Note: the PDK is modified. The flow below ran on ASAP7 with modified .lib files, in which the cells' delays, pin capacitances and power were randomly rescaled. The results are therefore not those of the original ASAP7. The other PDK files (.lef, .gds, wire RC) are unchanged.

--- config.mk ---
export PLATFORM = asap7
export DESIGN_NAME = sdram_frame_buffer_mgr_flat
export DESIGN_NICKNAME = d
export VERILOG_FILES = /design/src/rtl/sdram_frame_buffer_mgr_if.sv /design/src/rtl/sdram_frame_buffer_mgr.sv /design/src/flat_wrapper.sv
export SDC_FILE = /design/constraint.sdc
export NUM_CORES = 1
export LEC_CHECK = 0
export BUFFER_PORTS_ARGS = -buffer_cell BUFx2_ASAP7_75t_R
export CORE_ASPECT_RATIO = 1.5
export CORE_MARGIN = 0.75
export CORE_UTILIZATION = 40
export CORNER = TC
export CTS_CLUSTER_SIZE = 40
export DETAILED_ROUTE_END_ITERATION = 10
export PLACE_DENSITY_LB_ADDON = 0.05
export SETUP_SLACK_MARGIN = 5.0
export SYNTH_ARGS = -nofsm -noshare
export SYNTH_HDL_FRONTEND = slang
export SYNTH_SLANG_ARGS = --single-unit
export TC_NLDM_LIB_FILES = /design/modified/asap7sc7p5t_AO_RVT_TT_nldm_211120.lib /design/modified/asap7sc7p5t_INVBUF_RVT_TT_nldm_220122.lib /design/modified/asap7sc7p5t_OA_RVT_TT_nldm_211120.lib /design/modified/asap7sc7p5t_SIMPLE_RVT_TT_nldm_211120.lib /design/modified/asap7sc7p5t_SEQ_RVT_TT_nldm_220123.lib
--- constraint.sdc ---
# times in ps, capacitances in fF
create_clock -name axi_clk -period 569 [get_ports axi_clk]
set_input_delay 85.35 -clock axi_clk [delete_from_list [all_inputs] [get_ports axi_clk]]
set_output_delay 85.35 -clock axi_clk [all_outputs]
set_load 10 [all_outputs]
--- src/rtl/sdram_frame_buffer_mgr_if.sv ---
// sdram_frame_buffer_mgr_if: handshake bundle between the frame buffer manager and its writer/reader clients
// master: drives wr_frame_req, wr_frame_done, rd_frame_req; observes grants, addresses, indices, status
// slave:  the manager side, the mirror image of master
interface sdram_frame_buffer_mgr_if #(
    parameter int ADDR_WIDTH     = 24,
    parameter int NUM_BUFFERS    = 3,
    parameter int DROP_CNT_WIDTH = 16
);
    localparam int IW = $clog2(NUM_BUFFERS);
    logic                      wr_frame_req;
    logic                      wr_frame_done;
    logic                      wr_frame_ack;
    logic [ADDR_WIDTH-1:0]     wr_base_addr;
    logic [IW-1:0]             wr_buf_idx;
    logic                      rd_frame_req;
    logic                      rd_frame_ack;
    logic [ADDR_WIDTH-1:0]     rd_base_addr;
    logic [IW-1:0]             rd_buf_idx;
    logic                      rd_repeat;
    logic                      rd_has_frame;
    logic [DROP_CNT_WIDTH-1:0] drop_count;
    modport master (
        output wr_frame_req, wr_frame_done, rd_frame_req,
        input  wr_frame_ack, wr_base_addr, wr_buf_idx, rd_frame_ack, rd_base_addr, rd_buf_idx,
               rd_repeat, rd_has_frame, drop_count
    );
    modport slave (
        input  wr_frame_req, wr_frame_done, rd_frame_req,
        output wr_frame_ack, wr_base_addr, wr_buf_idx, rd_frame_ack, rd_base_addr, rd_buf_idx,
               rd_repeat, rd_has_frame, drop_count
    );
endinterface

--- src/rtl/sdram_frame_buffer_mgr.sv ---
// sdram_frame_buffer_mgr: rotates NUM_BUFFERS SDRAM frame buffers between one writer and one reader
// axi_clk: single clock; axi_rst: synchronous active-high reset
// bus (slave): writer req/done -> ack, base address, index; reader req -> ack, base address, index,
//              repeat flag, has-frame flag; saturating count of completed frames dropped unread
module sdram_frame_buffer_mgr #(
    parameter int ADDR_WIDTH     = 24,
    parameter int NUM_BUFFERS    = 3,
    parameter int BUFFER_SIZE    = 307200,
    parameter int BASE_ADDR      = 0,
    parameter int DROP_CNT_WIDTH = 16
) (
    input logic                     axi_clk,
    input logic                     axi_rst,
    sdram_frame_buffer_mgr_if.slave bus
);
    localparam int IW = $clog2(NUM_BUFFERS);
    localparam longint END_ADDR = longint'(BASE_ADDR) + longint'(NUM_BUFFERS) * longint'(BUFFER_SIZE);
    if (NUM_BUFFERS < 2 || NUM_BUFFERS > 4 || END_ADDR > (longint'(1) << ADDR_WIDTH)) begin : g_bad_params
        $fatal(1, "sdram_frame_buffer_mgr: NUM_BUFFERS must be 2..4 and all buffers must fit the address space");
    end
    function automatic logic [ADDR_WIDTH-1:0] buf_addr(input logic [IW-1:0] idx);
        return ADDR_WIDTH'(longint'(BASE_ADDR) + longint'(idx) * longint'(BUFFER_SIZE));
    endfunction
    // Buffer states are held as "who owns which index": at most one writer, one ready and one
    // reader slot, every other buffer is free.
    logic                      wr_held, rdy_held, rd_held;
    logic [IW-1:0]             wr_idx, rdy_idx, rd_idx;
    logic                      wr_ack, rd_ack, rd_rep;
    logic [DROP_CNT_WIDTH-1:0] drop;
    logic                      n_wr_held, n_rdy_held, n_rd_held;
    logic [IW-1:0]             n_wr_idx, n_rdy_idx, n_rd_idx;
    logic                      n_wr_ack, n_rd_ack, n_rd_rep;
    logic [DROP_CNT_WIDTH-1:0] n_drop;
    logic                      drop_inc, found;
    logic [IW-1:0]             free_idx;
    always_comb begin
        n_wr_held  = wr_held;
        n_wr_idx   = wr_idx;
        n_rdy_held = rdy_held;
        n_rdy_idx  = rdy_idx;
        n_rd_held  = rd_held;
        n_rd_idx   = rd_idx;
        n_rd_rep   = rd_rep;
        n_wr_ack   = 1'b0;
        n_rd_ack   = 1'b0;
        drop_inc   = 1'b0;
        found      = 1'b0;
        free_idx   = '0;
        if (bus.wr_frame_done && wr_held) begin
            drop_inc   = rdy_held;
            n_rdy_held = 1'b1;
            n_rdy_idx  = wr_idx;
            n_wr_held  = 1'b0;
        end
        // The reader's old buffer is simply released by overwriting its ownership slot.
        if (bus.rd_frame_req) begin
            n_rd_ack = 1'b1;
            n_rd_rep = !n_rdy_held;
            if (n_rdy_held) begin
                n_rd_held  = 1'b1;
                n_rd_idx   = n_rdy_idx;
                n_rdy_held = 1'b0;
            end
        end
        // Downward scan so the lowest free index wins.
        for (int i = NUM_BUFFERS - 1; i >= 0; i--) begin
            if (!(n_wr_held && n_wr_idx == IW'(i)) && !(n_rdy_held && n_rdy_idx == IW'(i)) &&
                !(n_rd_held && n_rd_idx == IW'(i))) begin
                found    = 1'b1;
                free_idx = IW'(i);
            end
        end
        // With no free buffer the ready one is the only candidate (writer holds nothing here).
        if (bus.wr_frame_req && !n_wr_held) begin
            n_wr_ack  = 1'b1;
            n_wr_held = 1'b1;
            n_wr_idx  = found ? free_idx : n_rdy_idx;
            if (!found) begin
                drop_inc   = 1'b1;
                n_rdy_held = 1'b0;
            end
        end
        n_drop = (drop_inc && drop != '1) ? drop + DROP_CNT_WIDTH'(1) : drop;
    end
    always_ff @(posedge axi_clk) begin
        if (axi_rst) begin
            wr_held  <= 1'b0;
            rdy_held <= 1'b0;
            rd_held  <= 1'b0;
            wr_idx   <= '0;
            rdy_idx  <= '0;
            rd_idx   <= '0;
            wr_ack   <= 1'b0;
            rd_ack   <= 1'b0;
            rd_rep   <= 1'b0;
            drop     <= '0;
        end else begin
            wr_held  <= n_wr_held;
            rdy_held <= n_rdy_held;
            rd_held  <= n_rd_held;
            wr_idx   <= n_wr_idx;
            rdy_idx  <= n_rdy_idx;
            rd_idx   <= n_rd_idx;
            wr_ack   <= n_wr_ack;
            rd_ack   <= n_rd_ack;
            rd_rep   <= n_rd_rep;
            drop     <= n_drop;
        end
    end
    assign bus.wr_frame_ack = wr_ack;
    assign bus.wr_base_addr = buf_addr(wr_idx);
    assign bus.wr_buf_idx   = wr_idx;
    assign bus.rd_frame_ack = rd_ack;
    assign bus.rd_base_addr = buf_addr(rd_idx);
    assign bus.rd_buf_idx   = rd_idx;
    assign bus.rd_repeat    = rd_rep;
    assign bus.rd_has_frame = rd_held;
    assign bus.drop_count   = drop;
endmodule

--- src/flat_wrapper.sv ---
// flat-port wrapper written by rule: the top's interface ports become plain ports
module sdram_frame_buffer_mgr_flat 
#(
    parameter int ADDR_WIDTH     = 24,
    parameter int NUM_BUFFERS    = 3,
    parameter int BUFFER_SIZE    = 307200,
    parameter int BASE_ADDR      = 0,
    parameter int DROP_CNT_WIDTH = 16
)
  (axi_clk, axi_rst, bus_wr_frame_req, bus_wr_frame_done, bus_rd_frame_req, bus_wr_frame_ack, bus_wr_base_addr, bus_wr_buf_idx, bus_rd_frame_ack, bus_rd_base_addr, bus_rd_buf_idx, bus_rd_repeat, bus_rd_has_frame, bus_drop_count);
  sdram_frame_buffer_mgr_if #(.ADDR_WIDTH(ADDR_WIDTH), .NUM_BUFFERS(NUM_BUFFERS), .DROP_CNT_WIDTH(DROP_CNT_WIDTH)) bus_i ();
  input logic axi_clk;
  input logic axi_rst;
  input wire logic [$bits(bus_i.wr_frame_req)-1:0] bus_wr_frame_req;
  input wire logic [$bits(bus_i.wr_frame_done)-1:0] bus_wr_frame_done;
  input wire logic [$bits(bus_i.rd_frame_req)-1:0] bus_rd_frame_req;
  output wire logic [$bits(bus_i.wr_frame_ack)-1:0] bus_wr_frame_ack;
  output wire logic [$bits(bus_i.wr_base_addr)-1:0] bus_wr_base_addr;
  output wire logic [$bits(bus_i.wr_buf_idx)-1:0] bus_wr_buf_idx;
  output wire logic [$bits(bus_i.rd_frame_ack)-1:0] bus_rd_frame_ack;
  output wire logic [$bits(bus_i.rd_base_addr)-1:0] bus_rd_base_addr;
  output wire logic [$bits(bus_i.rd_buf_idx)-1:0] bus_rd_buf_idx;
  output wire logic [$bits(bus_i.rd_repeat)-1:0] bus_rd_repeat;
  output wire logic [$bits(bus_i.rd_has_frame)-1:0] bus_rd_has_frame;
  output wire logic [$bits(bus_i.drop_count)-1:0] bus_drop_count;
  assign bus_i.wr_frame_req = bus_wr_frame_req;
  assign bus_i.wr_frame_done = bus_wr_frame_done;
  assign bus_i.rd_frame_req = bus_rd_frame_req;
  assign bus_wr_frame_ack = bus_i.wr_frame_ack;
  assign bus_wr_base_addr = bus_i.wr_base_addr;
  assign bus_wr_buf_idx = bus_i.wr_buf_idx;
  assign bus_rd_frame_ack = bus_i.rd_frame_ack;
  assign bus_rd_base_addr = bus_i.rd_base_addr;
  assign bus_rd_buf_idx = bus_i.rd_buf_idx;
  assign bus_rd_repeat = bus_i.rd_repeat;
  assign bus_rd_has_frame = bus_i.rd_has_frame;
  assign bus_drop_count = bus_i.drop_count;
  sdram_frame_buffer_mgr #(.ADDR_WIDTH(ADDR_WIDTH), .NUM_BUFFERS(NUM_BUFFERS), .BUFFER_SIZE(BUFFER_SIZE), .BASE_ADDR(BASE_ADDR), .DROP_CNT_WIDTH(DROP_CNT_WIDTH)) u_core (.axi_clk(axi_clk), .axi_rst(axi_rst), .bus(bus_i));
endmodule
--- asap7_excerpts/config.mk ---
# From asap7/config.mk (excerpt)
# The design's config.mk overrides what is set with ?=.
export DONT_USE_CELLS          = *x1p*_ASAP7* *xp*_ASAP7*
export DONT_USE_CELLS          += SDF* ICG*
export PLACE_DENSITY ?= 0.60
export MIN_ROUTING_LAYER       ?= M2
export MIN_CLK_ROUTING_LAYER   ?= M4
export MAX_ROUTING_LAYER       ?= M7
--- asap7_excerpts/tech.lef ---
# From asap7/lef/asap7_tech_1x_201209.lef (excerpt)
LAYER M2
  TYPE ROUTING ;
  DIRECTION HORIZONTAL ;
  WIDTH 0.018 ;
  PITCH 0.045 0.036 ;
END M2
LAYER M3
  TYPE ROUTING ;
  DIRECTION VERTICAL ;
  PITCH 0.036 ;
  WIDTH 0.018 ;
END M3
LAYER M4
  TYPE ROUTING ;
  DIRECTION HORIZONTAL ;
  PITCH 0.048 ;
  WIDTH 0.024 ;
END M4
LAYER M5
  TYPE ROUTING ;
  DIRECTION VERTICAL ;
  PITCH 0.048 ;
  WIDTH 0.024 ;
END M5
LAYER M6
  TYPE ROUTING ;
  DIRECTION HORIZONTAL ;
  PITCH 0.064 ;
  WIDTH 0.032 ;
END M6
LAYER M7
  TYPE ROUTING ;
  DIRECTION VERTICAL ;
  PITCH 0.064 ;
  WIDTH 0.032 ;
  TYPE ROUTING ;
  DIRECTION VERTICAL ;
END M7
# From asap7/lef/asap7sc7p5t_28_R_1x_220121a.lef (excerpt)
SITE asap7sc7p5t
  CLASS CORE ;
  SIZE 0.054 BY 0.270 ;
END asap7sc7p5t
--- asap7_excerpts/setRC.tcl ---
# From asap7/setRC.tcl (excerpt)
# Resistance in kohm and capacitance in fF, per um of wire. Final timing uses extracted values instead.
set_layer_rc -layer M2 -resistance 4.62311E-02 -capacitance 1.84542E-01
set_layer_rc -layer M3 -resistance 3.63251E-02 -capacitance 1.53955E-01
set_layer_rc -layer M4 -resistance 2.03083E-02 -capacitance 1.89434E-01
set_layer_rc -layer M5 -resistance 1.93005E-02 -capacitance 1.71593E-01
set_layer_rc -layer M6 -resistance 1.18619E-02 -capacitance 1.76146E-01
set_layer_rc -layer M7 -resistance 1.25311E-02 -capacitance 1.47030E-01
set_wire_rc -signal -resistance 3.23151E-02 -capacitance 1.73323E-01
set_wire_rc -clock -resistance 5.13971E-02 -capacitance 1.44549E-01
--- asap7_excerpts/modified/cells.lib ---
/* Modified .lib (not the original ASAP7 values) */
/* Excerpt of the modified library that the flow read. Cells: for some kinds of gate, the type with
   the most instances after synthesis of the first run. Some cells of the worst setup path after
   synthesis of the first run are included. Some of that path's arcs have their delay table, with
   only the index points near the path's slews and loads. The other tables are samples, cut to their
   first index points. All files have the units and conditions of the first. Other cells, attributes
   and tables are omitted. */
/* /design/modified/asap7sc7p5t_AO_RVT_TT_nldm_211120.lib (modified) */
library (asap7sc7p5t_AO_RVT_TT_nldm_211120) {
  delay_model : table_lookup;
  capacitive_load_unit (1,ff);
  leakage_power_unit : "1pW";
  time_unit : "1ps";
  voltage_unit : "1V";
  nom_voltage : 0.7;
  lu_table_template (delay_template_7x7_x1) {
    variable_1 : input_net_transition;
    variable_2 : total_output_net_capacitance;
  }
  cell (AOI21x1_ASAP7_75t_R) {
    area : 0.11664;
    leakage_power () {
      value : 57.1316;
    }
    pin (Y) {
      direction : output;
      function : "(!A1 * !B) + (!A2 * !B)";
      max_capacitance : 23.04;
      timing () {
        related_pin : "A1";
        timing_sense : negative_unate;
        timing_type : combinational;
        cell_rise (delay_template_7x7_x1) {
          index_1 ("5, 10, 20");
          index_2 ("0.36, 0.72, 1.44");
          values ( \
            "10.0333, 11.9096, 15.515", \
            "11.5647, 13.4233, 17.0502", \
            "13.8498, 16.0872, 20.1177" \
          );
        }
      }
    }
    pin (A1) {
      direction : input;
      capacitance : 1.21265;
      rise_capacitance : 1.19772;
      fall_capacitance : 1.21265;
    }
    pin (A2) {
      direction : input;
      capacitance : 1.04999;
      rise_capacitance : 1.04999;
      fall_capacitance : 1.04909;
    }
    pin (B) {
      direction : input;
      capacitance : 1.23646;
      rise_capacitance : 1.23646;
      fall_capacitance : 1.23432;
    }
  }
}
/* /design/modified/asap7sc7p5t_INVBUF_RVT_TT_nldm_220122.lib (modified) */
library (asap7sc7p5t_INVBUF_RVT_TT_nldm_211120) {
  lu_table_template (delay_template_7x7_x1) {
    variable_1 : input_net_transition;
    variable_2 : total_output_net_capacitance;
  }
  power_lut_template (power_template_7x7_x1) {
    variable_1 : input_transition_time;
    variable_2 : total_output_net_capacitance;
  }
  cell (BUFx2_ASAP7_75t_R) {
    area : 0.0729;
    leakage_power () {
      value : 94.1339;
    }
    pin (Y) {
      direction : output;
      function : "A";
      max_capacitance : 92.16;
      timing () {
        related_pin : "A";
        timing_sense : positive_unate;
        timing_type : combinational;
        cell_rise (delay_template_7x7_x1) {
          index_1 ("5, 10");
          index_2 ("1.44, 2.88, 5.76");
          values ( \
            "13.0257, 15.576, 20.1715", \
            "14.393, 16.8897, 21.5695" \
          );
        }
      }
      internal_power () {
        related_pin : "A";
        rise_power (power_template_7x7_x1) {
          index_1 ("5, 10, 20");
          index_2 ("1.44, 2.88, 5.76");
          values ( \
            "0.111228, 0.116547, 0.12135", \
            "0.108895, 0.113772, 0.119212", \
            "0.104039, 0.107153, 0.110645" \
          );
        }
      }
    }
    pin (A) {
      direction : input;
      capacitance : 0.518251;
      rise_capacitance : 0.518251;
      fall_capacitance : 0.518203;
    }
  }
  cell (INVx1_ASAP7_75t_R) {
    area : 0.04374;
    leakage_power () {
      value : 29.1605;
    }
    pin (Y) {
      direction : output;
      function : "!A";
      max_capacitance : 46.08;
      timing () {
        related_pin : "A";
        timing_sense : negative_unate;
        timing_type : combinational;
        cell_rise (delay_template_7x7_x1) {
          index_1 ("10, 20, 40");
          index_2 ("11.52, 23.04");
          values ( \
            "47.3262, 89.0321", \
            "50.6385, 92.4655", \
            "57.512, 99.1742" \
          );
        }
      }
    }
    pin (A) {
      direction : input;
      capacitance : 0.787309;
      rise_capacitance : 0.787309;
      fall_capacitance : 0.786952;
    }
  }
}
/* /design/modified/asap7sc7p5t_OA_RVT_TT_nldm_211120.lib (modified) */
library (asap7sc7p5t_OA_RVT_TT_nldm_211120) {
  lu_table_template (delay_template_7x7_x1) {
    variable_1 : input_net_transition;
    variable_2 : total_output_net_capacitance;
  }
  power_lut_template (power_template_7x7_x1) {
    variable_1 : input_transition_time;
    variable_2 : total_output_net_capacitance;
  }
  cell (OAI21x1_ASAP7_75t_R) {
    area : 0.11664;
    leakage_power () {
      value : 64.4391;
    }
    pin (Y) {
      direction : output;
      function : "(!A1 * !A2) + (!B)";
      max_capacitance : 46.08;
      timing () {
        related_pin : "A1";
        timing_sense : negative_unate;
        timing_type : combinational;
        cell_rise (delay_template_7x7_x1) {
          index_1 ("5, 10");
          index_2 ("0.72, 1.44");
          values ( \
            "10.8482, 13.8405", \
            "12.441, 15.4634" \
          );
        }
      }
      internal_power () {
        related_pin : "B";
        when : "(!A1 * A2)";
        rise_power (power_template_7x7_x1) {
          index_1 ("5, 10");
          index_2 ("0.72, 1.44");
          values ( \
            "0.258412, 0.261188", \
            "0.250885, 0.255912" \
          );
        }
      }
    }
    pin (A1) {
      direction : input;
      capacitance : 1.32376;
      rise_capacitance : 1.32376;
      fall_capacitance : 1.30549;
    }
    pin (A2) {
      direction : input;
      capacitance : 1.13347;
      rise_capacitance : 1.13347;
      fall_capacitance : 1.13338;
    }
    pin (B) {
      direction : input;
      capacitance : 1.48832;
      rise_capacitance : 1.48577;
      fall_capacitance : 1.48832;
    }
  }
}
/* /design/modified/asap7sc7p5t_SIMPLE_RVT_TT_nldm_211120.lib (modified) */
library (asap7sc7p5t_SIMPLE_RVT_TT_nldm_211120) {
  lu_table_template (delay_template_7x7_x1) {
    variable_1 : input_net_transition;
    variable_2 : total_output_net_capacitance;
  }
  cell (AND2x2_ASAP7_75t_R) {
    area : 0.08748;
    leakage_power () {
      value : 103.352;
    }
    pin (Y) {
      direction : output;
      function : "(A * B)";
      max_capacitance : 92.16;
      timing () {
        related_pin : "B";
        timing_sense : positive_unate;
        timing_type : combinational;
        cell_rise (delay_template_7x7_x1) {
          index_1 ("80, 160");
          index_2 ("2.88, 5.76, 11.52");
          values ( \
            "46.7652, 54.3292, 68.3029", \
            "57.461, 65.0743, 79.0002" \
          );
        }
      }
    }
    pin (A) {
      direction : input;
      capacitance : 0.517159;
      rise_capacitance : 0.517159;
      fall_capacitance : 0.50301;
    }
    pin (B) {
      direction : input;
      capacitance : 0.563165;
      rise_capacitance : 0.562847;
      fall_capacitance : 0.563165;
    }
  }
  cell (NAND2x1_ASAP7_75t_R) {
    area : 0.08748;
    leakage_power () {
      value : 66.6019;
    }
    pin (Y) {
      direction : output;
      function : "(!A) + (!B)";
      max_capacitance : 46.08;
      timing () {
        related_pin : "A";
        timing_sense : negative_unate;
        timing_type : combinational;
        cell_rise (delay_template_7x7_x1) {
          index_1 ("5, 10, 20");
          index_2 ("0.72, 1.44");
          values ( \
            "12.8676, 16.5432", \
            "14.9947, 18.791", \
            "19.5309, 23.2556" \
          );
        }
      }
    }
    pin (A) {
      direction : input;
      capacitance : 1.45557;
      rise_capacitance : 1.45557;
      fall_capacitance : 1.40234;
    }
    pin (B) {
      direction : input;
      capacitance : 1.45579;
      rise_capacitance : 1.4536;
      fall_capacitance : 1.45579;
    }
  }
  cell (NOR2x1_ASAP7_75t_R) {
    area : 0.08748;
    leakage_power () {
      value : 65.6502;
    }
    pin (Y) {
      direction : output;
      function : "(!A * !B)";
      max_capacitance : 46.08;
      timing () {
        related_pin : "A";
        timing_sense : negative_unate;
        timing_type : combinational;
        cell_rise (delay_template_7x7_x1) {
          index_1 ("5, 10, 20");
          index_2 ("0.72, 1.44, 2.88");
          values ( \
            "9.21118, 11.9957, 17.4812", \
            "10.7035, 13.51, 19.024", \
            "13.0728, 16.1957, 21.7393" \
          );
        }
      }
    }
    pin (A) {
      direction : input;
      capacitance : 1.01137;
      rise_capacitance : 0.97338;
      fall_capacitance : 1.01137;
    }
    pin (B) {
      direction : input;
      capacitance : 1.02735;
      rise_capacitance : 1.02735;
      fall_capacitance : 1.02486;
    }
  }
  cell (OR2x2_ASAP7_75t_R) {
    area : 0.08748;
    pin (Y) {
      direction : output;
      function : "(A) + (B)";
      max_capacitance : 92.16;
      timing () {
        related_pin : "A";
        timing_sense : positive_unate;
        timing_type : combinational;
        cell_rise (delay_template_7x7_x1) {
          index_1 ("40, 80, 160");
          index_2 ("2.88, 5.76, 11.52");
          values ( \
            "23.9461, 28.3434, 36.7338", \
            "29.945, 34.3814, 42.795", \
            "38.2707, 42.8482, 51.24" \
          );
        }
      }
    }
    pin (A) {
      direction : input;
      capacitance : 0.628329;
      rise_capacitance : 0.614368;
      fall_capacitance : 0.628329;
    }
    pin (B) {
      direction : input;
      capacitance : 0.645747;
      rise_capacitance : 0.645747;
      fall_capacitance : 0.644253;
    }
  }
  cell (OR3x1_ASAP7_75t_R) {
    area : 0.08748;
    leakage_power () {
      value : 78.0413;
    }
    pin (Y) {
      direction : output;
      function : "(A) + (B) + (C)";
      max_capacitance : 46.08;
    }
    pin (A) {
      direction : input;
      capacitance : 0.733471;
      rise_capacitance : 0.733471;
      fall_capacitance : 0.730871;
    }
    pin (B) {
      direction : input;
      capacitance : 0.685797;
      rise_capacitance : 0.671761;
      fall_capacitance : 0.685797;
    }
    pin (C) {
      direction : input;
      capacitance : 0.686152;
      rise_capacitance : 0.670807;
      fall_capacitance : 0.686152;
    }
  }
  cell (TIELOx1_ASAP7_75t_R) {
    area : 0.04374;
    leakage_power () {
      value : 0.778127;
    }
    pin (L) {
      direction : output;
      function : "0";
    }
  }
  cell (XNOR2x2_ASAP7_75t_R) {
    area : 0.16038;
    leakage_power () {
      value : 111.172;
    }
    pin (Y) {
      direction : output;
      function : "(A * B) + (!A * !B)";
      max_capacitance : 92.16;
      timing () {
        related_pin : "A";
        timing_sense : positive_unate;
        timing_type : combinational;
        when : "B";
        cell_rise (delay_template_7x7_x1) {
          index_1 ("5, 10");
          index_2 ("1.44, 2.88");
          values ( \
            "21.6738, 25.3315", \
            "22.8165, 26.4738" \
          );
        }
      }
    }
    pin (A) {
      direction : input;
      capacitance : 1.3909;
      rise_capacitance : 1.3848;
      fall_capacitance : 1.3909;
    }
    pin (B) {
      direction : input;
      capacitance : 1.3447;
      rise_capacitance : 1.3447;
      fall_capacitance : 1.19515;
    }
  }
}
/* /design/modified/asap7sc7p5t_SEQ_RVT_TT_nldm_220123.lib (modified) */
library (asap7sc7p5t_SEQ_RVT_TT_nldm_220123) {
  lu_table_template (delay_template_7x7) {
    variable_1 : input_net_transition;
    variable_2 : total_output_net_capacitance;
  }
  power_lut_template (passive_power_template_7x1) {
    variable_1 : input_transition_time;
  }
  cell (DFFHQNx1_ASAP7_75t_R) {
    area : 0.2916;
    leakage_power () {
      value : 149.329;
    }
    pin (QN) {
      direction : output;
      function : "IQN";
      max_capacitance : 46.08;
      timing () {
        related_pin : "CLK";
        timing_sense : non_unate;
        timing_type : rising_edge;
        cell_fall (delay_template_7x7) {
          index_1 ("5, 10");
          index_2 ("2.88, 5.76, 11.52");
          values ( \
            "56.5871, 68.5164, 88.3227", \
            "58.2558, 70.1854, 89.9868" \
          );
        }
      }
    }
    pin (CLK) {
      direction : input;
      capacitance : 0.707357;
      rise_capacitance : 0.706956;
      fall_capacitance : 0.707357;
      internal_power () {
        when : "(!D * !QN)";
        fall_power (passive_power_template_7x1) {
          index_1 ("5, 10");
          values ( \
            "0.487761, 0.484844" \
          );
        }
      }
    }
    pin (D) {
      direction : input;
      capacitance : 0.832645;
      rise_capacitance : 0.832645;
      fall_capacitance : 0.828002;
    }
    ff (IQN,IQNN) {
      clocked_on : "CLK";
      next_state : "!D";
    }
  }
}
Results with the modified .lib:
; ---- Yosys cells after proc, flatten, opt, wreduce, memory -nomap -nowiden
; Cells that the tools add are included.
[classes]
addsub = 1
n_reduce_logical = 32
n_mul = 2
eq_ne = 7
muxes = 23
[op_table]
columns = op, count
row1 = 1-bit logical AND, 18
row2 = 2-bit by 7-bit multiplier with 9-bit output (second input constant), 2
row3 = 16-bit by 1-bit adder with 16-bit output (second input constant), 1
row4 = 1-bit two-way mux, 16
row5 = 16-bit inequality test (second input constant), 1
row6 = 2-bit two-way mux, 7
row7 = 1-bit logical NOT, 11
row8 = 2-bit by 1-bit == test with 1-bit output (second input constant), 3
row9 = 2-bit == test (second input constant), 3
row10 = 2-bit logical NOT, 3
[word_totals]
reg_bits = 28

; ---- Logic depth before layout (Yosys ltp)
; Gate-level depths: netlist of the first run.
[logic_depth]
ltp_word = 14
ltp_mapped = 8
ltp_nobuf = 6

; ---- Least setup slack after synthesis of the first run
; OpenSTA, ideal clock, no wires.
[synth_path]
path_kind = reg2out
from = register u_core.wr_idx[0], in the netlist u_core.bus.wr_buf_idx[0]
to = output port bus_wr_base_addr[13]
slack_ps = 249.4
t_arrival_ps = 234.2
path_buffers = 0
stages_incl_launch_ff = 4
required_time_ps = 483.6
path_cell_list = DFFHQNx1 > INVx1 > AND2x2 > OR2x2
[synth_via]
elab_chain_len = 1
[synth_lines]
columns = element, line_no
row1 = from (decl), sdram_frame_buffer_mgr.sv:27  ; logic [IW-1:0] wr_idx, rdy_idx, rd_idx;
row2 = from (signal assigned), sdram_frame_buffer_mgr.sv:101  ; wr_idx <= n_wr_idx;
row3 = 2-bit by 7-bit multiplier with 9-bit output, sdram_frame_buffer_mgr.sv:22  ; return ADDR_WIDTH'(longint'(BASE_ADDR) + longint'(idx) * longint'(BUFFER_SIZE));
row4 = to (decl), flat_wrapper.sv:18  ; output wire logic [$bits(bus_i.wr_base_addr)-1:0] bus_wr_base_addr;
; No other way between the ends.

; ---- Worst setup path after layout of the first run
[layout_path]
from = register u_core.drop[0], in the netlist u_core.bus.drop_count[0]
to = register u_core.drop[6], in the netlist u_core.bus.drop_count[6]
[layout_via]
elab_chain_len = 2
[layout_lines]
columns = element, line_no
row1 = from (decl), sdram_frame_buffer_mgr.sv:29  ; logic [DROP_CNT_WIDTH-1:0] drop;
row2 = from (signal assigned), sdram_frame_buffer_mgr.sv:107  ; drop <= n_drop;
row3 = "parallel branches: the longest is 2 deep, another holds 16-bit by 1-bit adder with 16-bit output", --
; Several ways; the timed one is not identified.
; A chain may end at the register's enable or synchronous reset.

; ---- Use of the excerpt's cells after synthesis of the first run
[synth_cells_by_type]
columns = cell_type, count, area_um2
row1 = BUFx2, 49, 3.572
row2 = INVx1, 30, 1.312
row3 = DFFHQNx1, 28, 8.165
row4 = AND2x2, 13, 1.137
row5 = OAI21x1, 12, 1.400
row6 = OR3x1, 9, 0.787
row7 = NAND2x1, 7, 0.612
row8 = NOR2x1, 5, 0.437
row9 = OR2x2, 5, 0.437
row10 = AOI21x1, 4, 0.467
row11 = XNOR2x2, 3, 0.481
row12 = TIELOx1, 1, 0.044
row13 = types not in the excerpt (18), 47, 5.147
row14 = all cells, 213, 23.999

; ---- Cell delays on the worst setup path before layout of the first run
; OpenSTA, ideal clock, no wires.
[synth_launch]
path_kind = reg2out
launch_clock_arrival_ps = 0.0
[synth_path_arcs]
columns = cell_type, pins, edges, input_transition_ps, fanout, output_load_fF, cell_delay_ps, out_arrival_ps
row1 = DFFHQNx1, CLK to QN, rise to fall, 0.0, 5, 3.53, 57.6, 57.6
row2 = INVx1, A to Y, fall to rise, 37.5, 6, 14.22, 66.4, 124.0
row3 = AND2x2, B to Y, rise to rise, 116.6, 3, 11.05, 72.1, 196.1
row4 = OR2x2, A to Y, rise to rise, 64.0, 1, 10.00, 38.2, 234.2
[synth_path_end]
t_arrival_ps = 234.2
required_time_ps = 483.7
slack_ps = 249.4

Results with the modified .lib:
==> reports/summary.txt, run 1 <==
STATUS
-------------------------------------------------------------------------------------
Result of the run ...................................................... complete, no violations

DRT
-------------------------------------------------------------------------------------
Routed wirelength normalized by instance count .........................      1.42 µm
Routed length on M3 ....................................................       235 µm
Wire length the detailed router placed on M2 ...........................       134 µm
Number of vias in the routed layout ....................................         1697
Number of remaining DRC errors .........................................            0
Antenna Violating Nets Remaining .......................................            0
Routed vias/inst .......................................................         5.51
Max Used Layer .........................................................           M5
Detailed-routed wire length on M4 ......................................        31 µm
Number of detailed-routing iterations run before antenna repair ........            3
Drt initial violations .................................................           15
Total length of routed wires ...........................................       436 µm

LOGIC SYNTHESIS
-------------------------------------------------------------------------------------
Yosys reg bits .........................................................           28
Mean instance size in the synthesized netlist ..........................    0.113 µm²
Synth warnings .........................................................            1
Share of the synthesized netlist area taken by xor and xnor gates ......       0.0200
Largest family of logic cells by synthesized area ...................... simple AND/OR/NAND/NOR gates
Portion of the post-synthesis area used by sequential elements .........        0.340
Share of the synthesized area in the top cell type .....................        0.340
Synthesized instance count .............................................          213
Compound-cell area share of the yosys netlist ..........................        0.191
Synthesized-area fraction occupied by and/or/nand/nor cells ............        0.231
Library cell with the largest summed area after synthesis .............. DFFHQNx1_ASAP7_75t_R
Adder and majority cell fraction of the synthesized area ...............            0
Leading cell types by total area after synthesis ....................... DFFHQNx1_ASAP7_75t_R (34%), BUFx2_ASAP7_75t_R (15%), OAI21x1_ASAP7_75t_R (5.8%)
Cell Area, Synth .......................................................     24.0 µm²
Number of different library cells in the post-synthesis netlist ........           30

CLOCKING
-------------------------------------------------------------------------------------
Clock-pin slew of the registers on the worst-case setup and hold paths .        46 ps
TritonCTS Sinks ........................................................           28
Cts repair resizes .....................................................            0
Clock buffer depth .....................................................            2
Setup Fix Bufs, Post-CTS ...............................................            0
Source-to-sink clock delay at the later pin of the worst-skew pair .....        44 ps
Clock H-tree levels ....................................................            1
Hold-fix buffers at CTS ................................................            0
CTS tree ...............................................................        built
Master cell of the clock root buffer ................................... BUFx2_ASAP7_75t_R
CTS buffer count .......................................................            3

POWER
-------------------------------------------------------------------------------------
PwrDens ................................................................  4000 nW/µm²
Static Leak ............................................................      15.4 nW
Post-layout power ......................................................   0.000108 W
Maximum vdd drop .......................................................      1.01 mV

TIMING
-------------------------------------------------------------------------------------
Headroom to the max-slew limit .........................................        0.546
RSZ-0062 raised after global routing ...................................           no
Peak clock frequency supported by timing ...............................     3040 MHz
Transition time of the tightest slew-check pin .........................       145 ps
Fin crit share .........................................................        0.578
Post-Route Setup TNS ...................................................         0 ps
Minimum clock period ...................................................       329 ps
Final Setup Violations .................................................            0
Final hold violations ..................................................            0
Pins Over Slew Limit ...................................................            0
Final worst-path setup slack ...........................................       240 ps
Clock tree skew after final layout .....................................      5.16 ps

PLACED DESIGN
-------------------------------------------------------------------------------------
Pre-CTS setup slack ....................................................       241 ps
IO buf count ...........................................................           44
HPWL reported at the end of detailed placement .........................       353 µm
Routability Congestion .................................................        0.497

SETUP PATH
-------------------------------------------------------------------------------------
Worst Path Arrival .....................................................       361 ps
Slowest library cell on the worst path ................................. DFFHQNx1_ASAP7_75t_R
Critical path's largest stage delay ....................................        86 ps
Top fanout value on the critical path ..................................           15
Req. time, crit path ...................................................       601 ps
Worst setup SP type ....................................................     register
Top delay family on crit path .......................................... simple AND/OR/NAND/NOR gates
CP bufs+invs ...........................................................            0
Most repeated library cell on the critical path ........................ OR4x1_ASAP7_75t_R
Ordered list of cells on the worst path ................................ OR4x1 -> OR5x1 -> OAI21x1 -> OR4x1 -> XNOR2x2 -> AND2x2
Critical path class ....................................................      reg2reg
Setup crit end kind ....................................................     register

FINISH
-------------------------------------------------------------------------------------
Number of inserted diodes ..............................................            0
FF+latch area ..........................................................     8.16 µm²
Multi-input gate area ..................................................     10.6 µm²
Fillers ................................................................          356
Most frequent standard cell in the layout excluding fill and tap cells . BUFx2_ASAP7_75t_R
Count of nets after finishing ..........................................          247
Fraction of final layout cells with drive strength greater than 1 ......        0.371
Area grow syn2layout ...................................................        12.3%
Highest-count cells in the layout ignoring fill and taps ............... BUFx2_ASAP7_75t_R (47), TIELOx1_ASAP7_75t_R (32), INVx1_ASAP7_75t_R (30), DFFHQNx1_ASAP7_75t_R (28), AND2x2_ASAP7_75t_R (13)

DIE
-------------------------------------------------------------------------------------
Vert. Die Dim ..........................................................      11.0 µm
Die Area ...............................................................     86.0 µm²
Starting density of the core ...........................................        0.414
Placeable core region ..................................................     58.0 µm²
Std cell rows ..........................................................           34
Die Wd .................................................................      7.82 µm
Number of top-level pins ...............................................           77

GLOBAL ROUTING
-------------------------------------------------------------------------------------
Via count of the first global-routing pass .............................         1692
Overflow after GRT .....................................................            0
Maximum number of pins on one net before global-route repair ...........           22
Global-route wire length before repair .................................       692 µm
Total Routing Usage GR .................................................       0.0621

WORST HOLD PATH
-------------------------------------------------------------------------------------
Hold/Removal Path Class ................................................      reg2reg

RUN
-------------------------------------------------------------------------------------
Total of max-cap violations ............................................            0

## Yosys cell counts
| library cell | number |
|---|---|
| DFFHQNx1_ASAP7_75t_R | 28 |
| AND2x2_ASAP7_75t_R | 13 |
| AO33x2_ASAP7_75t_R | 1 |
| OAI21x1_ASAP7_75t_R | 12 |
| AOI221x1_ASAP7_75t_R | 1 |
| OA21x2_ASAP7_75t_R | 6 |
| AND3x2_ASAP7_75t_R | 1 |
| BUFx3_ASAP7_75t_R | 1 |
| OR3x2_ASAP7_75t_R | 4 |
| OR3x1_ASAP7_75t_R | 9 |
| OA211x2_ASAP7_75t_R | 6 |
| NAND2x1_ASAP7_75t_R | 7 |
| AO32x1_ASAP7_75t_R | 2 |
| AOI22x1_ASAP7_75t_R | 1 |
| INVx2_ASAP7_75t_R | 1 |
| OA221x2_ASAP7_75t_R | 1 |
| AOI21x1_ASAP7_75t_R | 4 |
| OR2x2_ASAP7_75t_R | 5 |
| AO21x1_ASAP7_75t_R | 2 |
| TIELOx1_ASAP7_75t_R | 1 |
| AND3x1_ASAP7_75t_R | 10 |
| NOR2x1_ASAP7_75t_R | 5 |
| XNOR2x2_ASAP7_75t_R | 3 |
| AOI211x1_ASAP7_75t_R | 1 |
| BUFx6f_ASAP7_75t_R | 1 |
| BUFx2_ASAP7_75t_R | 49 |
| OR5x1_ASAP7_75t_R | 2 |
| OR4x1_ASAP7_75t_R | 5 |
| AO21x2_ASAP7_75t_R | 1 |
| INVx1_ASAP7_75t_R | 30 |
## worst register-to-register path, delay by kind of cell (launching register included)
family	cells	stage delay (ps)
and+or+nand+nor	4	139
DFF	1	86
AOI/OAI and AO/OA	1	70
xor gates and xnor gates	1	24
## final timing paths
path                                            endpoint  cells past startpoint                startpoint  slack (ps)
worst max-delay path            u_core.bus.drop_count[6]                      6  u_core.bus.drop_count[0]         240
worst min-delay path             u_core.bus.rd_has_frame                      1   u_core.bus.rd_has_frame          57
worst max register to register  u_core.bus.drop_count[6]                      6  u_core.bus.drop_count[0]         240
worst min register to register   u_core.bus.rd_has_frame                      1   u_core.bus.rd_has_frame          57
## through the flow
step / utilization / instances / hold slack [ps] / instance area, µm²
6_report: 0.465 / 308 / 57.1 / 27.0
5_1_grt: 0.465 / 308 / 55.7 / 27.0
4_1_cts: 0.465 / 308 / 56.5 / 27.0
3_5_place_dp: 0.461 / 305 / 58.5 / 26.7
3_3_place_gp: 0.461 / 305 / 58.1 / 26.7
2_1_floorplan: - / 244 / 56.3 / 25.4
## cells by family after synthesis
family                 count (synthesis)
buffers and inverters                 82
AND/OR/NAND/NOR                       61
AO/OA/AOI/OAI                         38
XOR/XNOR                               3
other                                  1
flip-flops                            28
## report_power, final
| part | total [W] | switching (W) | internal (W) |
|---|---|---|---|
| logic | 0.0000302 | 0.0000266 | 0.00000352 |
| registers | 0.0000513 | 0.00000120 | 0.0000501 |
| clock network | 0.0000264 | 0.0000228 | 0.00000360 |
## area by class of cell
cell class / count / share of cell area
Timing Repair Buffer: 44 / 0.119
Sequential cell: 28 / 0.303
Clock buffer: 3 / 0.00811
Inverter: 31 / 0.0508
Multi-Input combinational cell: 102 / 0.394
Tap cell: 68 / 0.0736
Tie cell: 32 / 0.0519
## layer usage
layer / global-route usage / vias to the layer above
M1: - / 675
M2: 0.104 / 862
M3: 0.141 / 109
M4: 0.0200 / 51
M5: 0.0350 / 0
M6: 0 / 0
M7: 0 / -
## flip-flops by register name (all words and copies together), names as in the netlist
register	count
u_core.rdy_idx	2
u_core.bus.rd_repeat	1
u_core.bus.drop_count	16
u_core.bus.rd_has_frame	1
u_core.wr_held	1
u_core.bus.wr_frame_ack	1
u_core.bus.rd_frame_ack	1
u_core.bus.wr_buf_idx	2
u_core.bus.rd_buf_idx	2
u_core.rdy_held	1
(Power assumes the default switching activity.)
==> run 2: changes to the inputs <==
==> constraint.sdc (replaced) <==
# times in ps, capacitances in fF
create_clock -name axi_clk -period 270 [get_ports axi_clk]
set_input_delay 40.5 -clock axi_clk [delete_from_list [all_inputs] [get_ports axi_clk]]
set_output_delay 40.5 -clock axi_clk [all_outputs]
set_load 10 [all_outputs]
Results with the modified .lib:
==> run 2 against run 1 <==
- clock power up 110%
- critical path type unchanged
- die area unchanged
- clock skew about the same
- largest power group unchanged
- final cell count up 9.7%
- sequential power up 110%
- largest cell class unchanged
- sequential cell count unchanged
==> reports/summary.txt, run 2 (synthesis results as in run 1) <==
STATUS
-------------------------------------------------------------------------------------
Result of the run ...................................................... complete, no violations

FINISH
-------------------------------------------------------------------------------------
Highest-count cells in the layout ignoring fill and taps ............... BUFx2_ASAP7_75t_R (47), TIELOx1_ASAP7_75t_R (32), INVx1_ASAP7_75t_R (28), BUFx3_ASAP7_75t_R (28), DFFHQNx1_ASAP7_75t_R (28)
Flip-flop count of the largest register, all copies and words added ....           16   unchanged
Count of nets after finishing ..........................................          277   +12%
Number of inserted diodes ..............................................            0   unchanged
Fraction of final layout cells with drive strength greater than 1 ......        0.452   +0.0810
Final std cells w/o fill ...............................................          338   +9.7%
Area grow syn2layout ...................................................        24.6%
Most frequent standard cell in the layout excluding fill and tap cells . BUFx2_ASAP7_75t_R
Final std cell area, no fill ...........................................     29.9 µm²   +11%
Final core utilization .................................................        0.516   +0.0508

TIMING
-------------------------------------------------------------------------------------
Fin crit share .........................................................        0.963   +0.385
Transition time of the tightest slew-check pin .........................      55.4 ps   -89.9 ps
RSZ-0062 raised after global routing ...................................          yes
Final worst-path setup slack ...........................................      9.90 ps   -230 ps
Headroom to the max-slew limit .........................................        0.827   +0.281
Peak clock frequency supported by timing ...............................     3840 MHz   +27%
Clock tree skew after final layout .....................................      5.16 ps   -0.00434 ps
Final Setup Violations .................................................            0   unchanged
Minimum clock period ...................................................       260 ps   -69.0 ps
Final hold violations ..................................................            0   unchanged
Pins Over Slew Limit ...................................................            0   unchanged

POWER
-------------------------------------------------------------------------------------
Relative contribution of sequential cells to total power ...............        0.465   -0.011
Maximum vdd drop .......................................................      1.90 mV   +87%
Sw frac ................................................................        0.468   -0.00124
Combinational Power Share ..............................................        0.294   +0.014
Static Leak ............................................................      19.9 nW   +29%
Fraction of power consumed by the clock network ........................        0.241   -0.004
PwrDens ................................................................  7700 nW/µm²   +93%
Internal power .........................................................   0.000122 W   +110%
Net Sw Power ...........................................................   0.000108 W   +110%

SETUP PATH
-------------------------------------------------------------------------------------
Worst Path Arrival .....................................................       292 ps   -70 ps
Reg2reg end ............................................................ u_core.bus.drop_count[13]
Worst reg-to-reg path cell count .......................................            6   unchanged
Critical R2R Launch .................................................... u_core.bus.drop_count[3]
Top fanout value on the critical path ..................................            4   -11
R2R Setup Slk ..........................................................        10 ps   -230 ps
Critical path class ....................................................      reg2reg
Setup crit end kind ....................................................     register
Req. time, crit path ...................................................       302 ps   -300 ps
Worst setup SP type ....................................................     register

CLOCKING
-------------------------------------------------------------------------------------
Clock-pin slew of the registers on the worst-case setup and hold paths .        47 ps   about the same
Cts repair resizes .....................................................            0   unchanged
CTS tree ...............................................................        built
Clock H-tree levels ....................................................            1   unchanged
Hold-fix buffers at CTS ................................................            0   unchanged
Master cell of the clock root buffer ................................... BUFx2_ASAP7_75t_R
Clock buffer depth .....................................................            2   unchanged
CTS buffer count .......................................................            3   unchanged
Source-to-sink clock delay at the later pin of the worst-skew pair .....        44 ps   about the same
TritonCTS Sinks ........................................................           28   unchanged
Setup Fix Bufs, Post-CTS ...............................................            0   unchanged

PLACED DESIGN
-------------------------------------------------------------------------------------
Pre-CTS setup slack ....................................................      11.1 ps   -230 ps
HPWL reported at the end of detailed placement .........................       381 µm   +7.9%
Routability Congestion .................................................        0.524   +5.5%
Cell area after placement ..............................................     29.2 µm²   +9.2%
IO buf count ...........................................................           44   unchanged
Number of cells in the design after placement ..........................          330   +8.2%

WORST HOLD PATH
-------------------------------------------------------------------------------------
Hold/Removal Path Class ................................................       in2reg
Worst Hold Launch ...................................................... bus_wr_frame_req
Hold Path Sink ......................................................... u_core.wr_held
Hold path cells ........................................................            2   +1

DIE
-------------------------------------------------------------------------------------
Die Wd .................................................................      7.82 µm   unchanged
Vert. Die Dim ..........................................................      11.0 µm   unchanged
Std cell rows ..........................................................           34   unchanged
Placeable core region ..................................................     58.0 µm²   unchanged
Number of top-level pins ...............................................           77   unchanged
Starting density of the core ...........................................        0.414   unchanged
Die Area ...............................................................     86.0 µm²   unchanged

DRT
-------------------------------------------------------------------------------------
Number of remaining DRC errors .........................................            0   unchanged
Antenna Violating Nets Remaining .......................................            0   unchanged
Total length of routed wires ...........................................       457 µm   +4.8%
Routed wirelength normalized by instance count .........................      1.35 µm   -4.5%
Routed vias/inst .......................................................         5.31   -3.6%
Number of vias in the routed layout ....................................         1795   +5.8%
Number of detailed-routing iterations run before antenna repair ........            2   -1
Drt initial violations .................................................           21   +6

RUN
-------------------------------------------------------------------------------------
Total of max-cap violations ............................................            0   unchanged

GLOBAL ROUTING
-------------------------------------------------------------------------------------
Global-route wire length before repair .................................       711 µm   +2.7%
Overflow after GRT .....................................................            0   unchanged
Maximum number of pins on one net before global-route repair ...........           19   -14%
Total Routing Usage GR .................................................       0.0651   +0.00298
Via count of the first global-routing pass .............................         1701   +0.53%

[run 2: cell count changes in the layout (fill, tap and decap cells not counted), sizes merged]
cell  change
BUF      +30
[run 2: worst max-delay path, cell delays in order, from the launching register on]
cell	delay [ps]
DFFHQNx1_ASAP7_75t_R	60
OR4x1_ASAP7_75t_R	32
OR4x1_ASAP7_75t_R	32
OR3x2_ASAP7_75t_R	27
OR5x1_ASAP7_75t_R	42
NAND2x1_ASAP7_75t_R	19
AND3x2_ASAP7_75t_R	35
[run 2: cell type report]
cell class | count | area [µm²]
Inverter | 31 | 1.40
Tap cell | 68 | 1.98
Clock buffer | 3 | 0.219
Timing Repair Buffer | 74 | 5.95
Multi-Input combinational cell | 102 | 10.8
Fill cell | 346 | 28.1
Sequential cell | 28 | 8.16
Tie cell | 32 | 1.40
[run 2: per-layer routing]
layer | up-vias | global-route usage | wire [µm]
M6 | 0 | 0 | 0
M3 | 102 | 0.151 | 245
M5 | 0 | 0.0380 | 39
M1 | 735 | - | -
M7 | - | 0 | 0
M2 | 905 | 0.108 | 140
M4 | 53 | 0.0160 | 32
[run 2: how the worst max path moves through the flow]
stage                                        start                   endpoint
after global routing      u_core.bus.drop_count[3]  u_core.bus.drop_count[13]
after global placement    u_core.bus.drop_count[3]  u_core.bus.drop_count[11]
final                     u_core.bus.drop_count[3]  u_core.bus.drop_count[13]
after floorplan           u_core.bus.drop_count[1]  u_core.bus.drop_count[13]
after CTS                 u_core.bus.drop_count[3]  u_core.bus.drop_count[13]
after detailed placement  u_core.bus.drop_count[3]  u_core.bus.drop_count[11]
[run 2: through the flow]
step	total power (W)	TNS [ps]	hold WS [ps]
6_report	0.000230	0	14.0
5_1_grt	0.000237	0	12.2
4_1_cts	0.000231	0	14.4
3_5_place_dp	0.000179	0	58.6
3_3_place_gp	0.000179	0	58.1
2_1_floorplan	0.000178	-46.9	53.6
[run 2: power groups by stage]
stage	Sequential (W)	Combinational, W	Clock (W)
2_1_floorplan	0.000112	0.0000666	0
3_3_place_gp	0.000112	0.0000674	0
3_5_place_dp	0.000112	0.0000673	0
4_1_cts	0.000107	0.0000674	0.0000564
5_1_grt	0.000107	0.0000695	0.0000599
6_report	0.000107	0.0000677	0.0000554
==> run 3: changes to the inputs <==
--- a/config.mk
+++ b/config.mk
@@ -14,6 +14,7 @@
 export DETAILED_ROUTE_END_ITERATION = 10
 export PLACE_DENSITY_LB_ADDON = 0.05
 export SETUP_SLACK_MARGIN = 5.0
+export SLEW_MARGIN = 20
 export SYNTH_ARGS = -nofsm -noshare
 export SYNTH_HDL_FRONTEND = slang
 export SYNTH_SLANG_ARGS = --single-unit
==> constraint.sdc (replaced) <==
# times in ps, capacitances in fF
create_clock -name axi_clk -period 290 [get_ports axi_clk]
set_input_delay 43.5 -clock axi_clk [delete_from_list [all_inputs] [get_ports axi_clk]]
set_output_delay 43.5 -clock axi_clk [all_outputs]
set_load 10 [all_outputs]
Results with the modified .lib:
==> run 3 against run 2 <==
- global-route usage barely moved
- final cell count fell by 3.8%
- sequential power decreased by 7%
- setup slack better by 5.9 ps
- sequential cell count unchanged
- cell area down 4.5%
- non-clock buffer count down 14
- power shrank 6.5%
- register-to-register slack improved by 6 ps
- sequential share of layout area up 1.3 points
- maximum frequency decreased by 5.1%
- first-iteration DRC count down 24%
- critical path type unchanged
- critical endpoint unchanged
- largest cell class unchanged
==> reports/summary.txt, run 3 (synthesis results as in run 1) <==
CLOCKING
-------------------------------------------------------------------------------------
Clock buffer depth .....................................................            2   unchanged
CTS tree ...............................................................        built
Clock-pin slew of the registers on the worst-case setup and hold paths .        49 ps   +2 ps
Clock H-tree levels ....................................................            1   unchanged
Source-to-sink clock delay at the later pin of the worst-skew pair .....        46 ps   +2 ps
TritonCTS Sinks ........................................................           28   unchanged
Master cell of the clock root buffer ................................... BUFx2_ASAP7_75t_R
CTS buffer count .......................................................            3   unchanged
Setup Fix Bufs, Post-CTS ...............................................            0   unchanged

FINISH
-------------------------------------------------------------------------------------
Count of nets after finishing ..........................................          263   -5.1%
Number of inserted diodes ..............................................            0   unchanged
Flip-flop count of the largest register, all copies and words added ....           16   unchanged
Area grow syn2layout ...................................................        19.0%
Fraction of final layout cells with drive strength greater than 1 ......        0.420   -0.0316
Fillers ................................................................          358   +3.5%
Highest-count cells in the layout ignoring fill and taps ............... BUFx2_ASAP7_75t_R (47), TIELOx1_ASAP7_75t_R (32), INVx1_ASAP7_75t_R (29), DFFHQNx1_ASAP7_75t_R (28), BUFx3_ASAP7_75t_R (16)
Final std cells w/o fill ...............................................          325   -3.8%
Most frequent standard cell in the layout excluding fill and tap cells . BUFx2_ASAP7_75t_R

TIMING
-------------------------------------------------------------------------------------
Hold Worst Slack .......................................................      15.9 ps   +1.87 ps
Peak clock frequency supported by timing ...............................     3650 MHz   -5.1%
Final worst-path setup slack ...........................................      15.8 ps   +5.95 ps
Headroom to the max-slew limit .........................................        0.828   +0.000846
Clock tree skew after final layout .....................................      5.50 ps   +0.339 ps
Minimum clock period ...................................................       274 ps   +14.1 ps
Final Setup Violations .................................................            0   unchanged
Pins Over Slew Limit ...................................................            0   unchanged
Fin crit share .........................................................        0.945   -0.0180
Final hold violations ..................................................            0   unchanged
Transition time of the tightest slew-check pin .........................      55.1 ps   -0.271 ps
Post-Route Setup TNS ...................................................         0 ps   unchanged
RSZ-0062 raised after global routing ...................................           no

SETUP PATH
-------------------------------------------------------------------------------------
Slowest library cell on the worst path ................................. DFFHQNx1_ASAP7_75t_R
Ordered list of cells on the worst path ................................ OR4x1 -> OR4x1 -> OR3x2 -> OR5x1 -> NAND2x1 -> AND3x2
Worst setup SP type ....................................................     register
Req. time, crit path ...................................................       322 ps   +21 ps
Worst Path Arrival .....................................................       306 ps   +15 ps
Critical path class ....................................................      reg2reg
Critical path's largest stage delay ....................................        61 ps   about the same
Setup crit end kind ....................................................     register
Top fanout value on the critical path ..................................            5   +1
Most repeated library cell on the critical path ........................ OR4x1_ASAP7_75t_R
Worst setup startpoint ................................................. u_core.bus.drop_count[3]
Critical R2R Launch .................................................... u_core.bus.drop_count[3]

DRT
-------------------------------------------------------------------------------------
Routed wirelength normalized by instance count .........................      1.37 µm   +1.5%
Antenna Violating Nets Remaining .......................................            0   unchanged
Number of detailed-routing iterations run before antenna repair ........            2   unchanged
Wire length the detailed router placed on M2 ...........................       138 µm   -1.4%
Number of remaining DRC errors .........................................            0   unchanged
Routed length on M3 ....................................................       238 µm   -2.9%
Drt initial violations .................................................           16   -24%
Routed vias/inst .......................................................         5.37   +1.1%
Number of vias in the routed layout ....................................         1745   -2.8%
Total length of routed wires ...........................................       446 µm   -2.4%
Detailed-routed wire length on M4 ......................................        31 µm   -3.1%

DIE
-------------------------------------------------------------------------------------
Die Wd .................................................................      7.82 µm   unchanged
Placeable core region ..................................................     58.0 µm²   unchanged
Vert. Die Dim ..........................................................      11.0 µm   unchanged
Starting density of the core ...........................................        0.414   unchanged
Number of top-level pins ...............................................           77   unchanged
Std cell rows ..........................................................           34   unchanged
Die Area ...............................................................     86.0 µm²   unchanged

RUN
-------------------------------------------------------------------------------------
Total of max-cap violations ............................................            0   unchanged

POWER
-------------------------------------------------------------------------------------
Static Leak ............................................................      17.7 nW   -11%
Maximum vdd drop .......................................................      1.97 mV   +3.7%
PwrDens ................................................................  7540 nW/µm²   -2.1%

GLOBAL ROUTING
-------------------------------------------------------------------------------------
Via count of the first global-routing pass .............................         1777   +4.5%
Maximum number of pins on one net before global-route repair ...........           16   -3
Global-route wire length before repair .................................       723 µm   +1.7%
Overflow after GRT .....................................................            0   unchanged
Total Routing Usage GR .................................................       0.0653   +0.000193

PLACED DESIGN
-------------------------------------------------------------------------------------
Pre-CTS setup slack ....................................................      20.8 ps   +9.66 ps
Routability Congestion .................................................        0.498   -4.9%
HPWL reported at the end of detailed placement .........................       377 µm   -1.2%
Number of cells in the design after placement ..........................          321   -2.7%
IO buf count ...........................................................           44   unchanged

WORST HOLD PATH
-------------------------------------------------------------------------------------
Worst Hold Launch ...................................................... bus_rd_frame_req
Hold/Removal Path Class ................................................       in2reg

STATUS
-------------------------------------------------------------------------------------
Result of the run ...................................................... complete, no violations

run 3: cell count changes in the layout (fill, tap and decap cells not counted), sizes merged:
cell and delta:
BUF -14, INV +1
run 3: critical path, delay by kind of cell (launching register included):
| family | cells | cell delay (ps) |
|---|---|---|
| AND/OR/NAND/NOR | 6 | 200 |
| flip-flops | 1 | 61 |
run 3: power by group:
part / leakage (nW) / switching (W) / internal (W)
logic: 13.6 / 0.0000536 / 0.00000744
registers: 4.01 / 0.00000173 / 0.0000982
clock network: 0.170 / 0.0000467 / 0.00000756
run 3: per-stage QoR:
| stage | total power [W] | util | area, µm² |
|---|---|---|---|
| after detailed placement | 0.000165 | 0.486 | 28.2 |
| after global placement | 0.000165 | 0.486 | 28.2 |
| final | 0.000215 | 0.492 | 28.5 |
| after floorplan | 0.000166 | - | 25.4 |
| after global routing | 0.000222 | 0.492 | 28.5 |
| after CTS | 0.000217 | 0.491 | 28.5 |
run 3: layer usage:
layer,vias to the layer above,track usage,part of all wire
M1,708,-,-
M2,888,0.110,0.31
M3,97,0.148,0.53
M4,52,0.0185,0.070
M5,0,0.0385,0.085
M6,0,0,0
M7,-,0,0
run 3: final cells by class:
cell class              count  area [µm²]  area share
multi-input cells         102        10.7       0.376
flip-flops and latches     28        8.16       0.286
repair buffers             60        4.61       0.161
well taps                  68        1.98      0.0695
tie cells                  32        1.40      0.0490
inverters                  31        1.39      0.0485
clock buffers               3       0.219     0.00766
clock inverters             1      0.0583     0.00204
run 3: final timing paths:
kind	endpoint	slack, ps	cells after the start
worst max register to register	u_core.bus.drop_count[13]	16	6
worst min-delay path	u_core.rdy_held	16	3
worst max-delay path	u_core.bus.drop_count[13]	16	6
worst min register to register	u_core.bus.rd_has_frame	57	1
run 3: repair_timing:
| item | in CTS | in global routing |
|---|---|---|
| endpoints found under the setup margin | 0 | 1 |
| gates resized for setup | 0 | 1 |
| hold endpoints to repair | 0 | 0 |
| hold buffers | 0 | 0 |
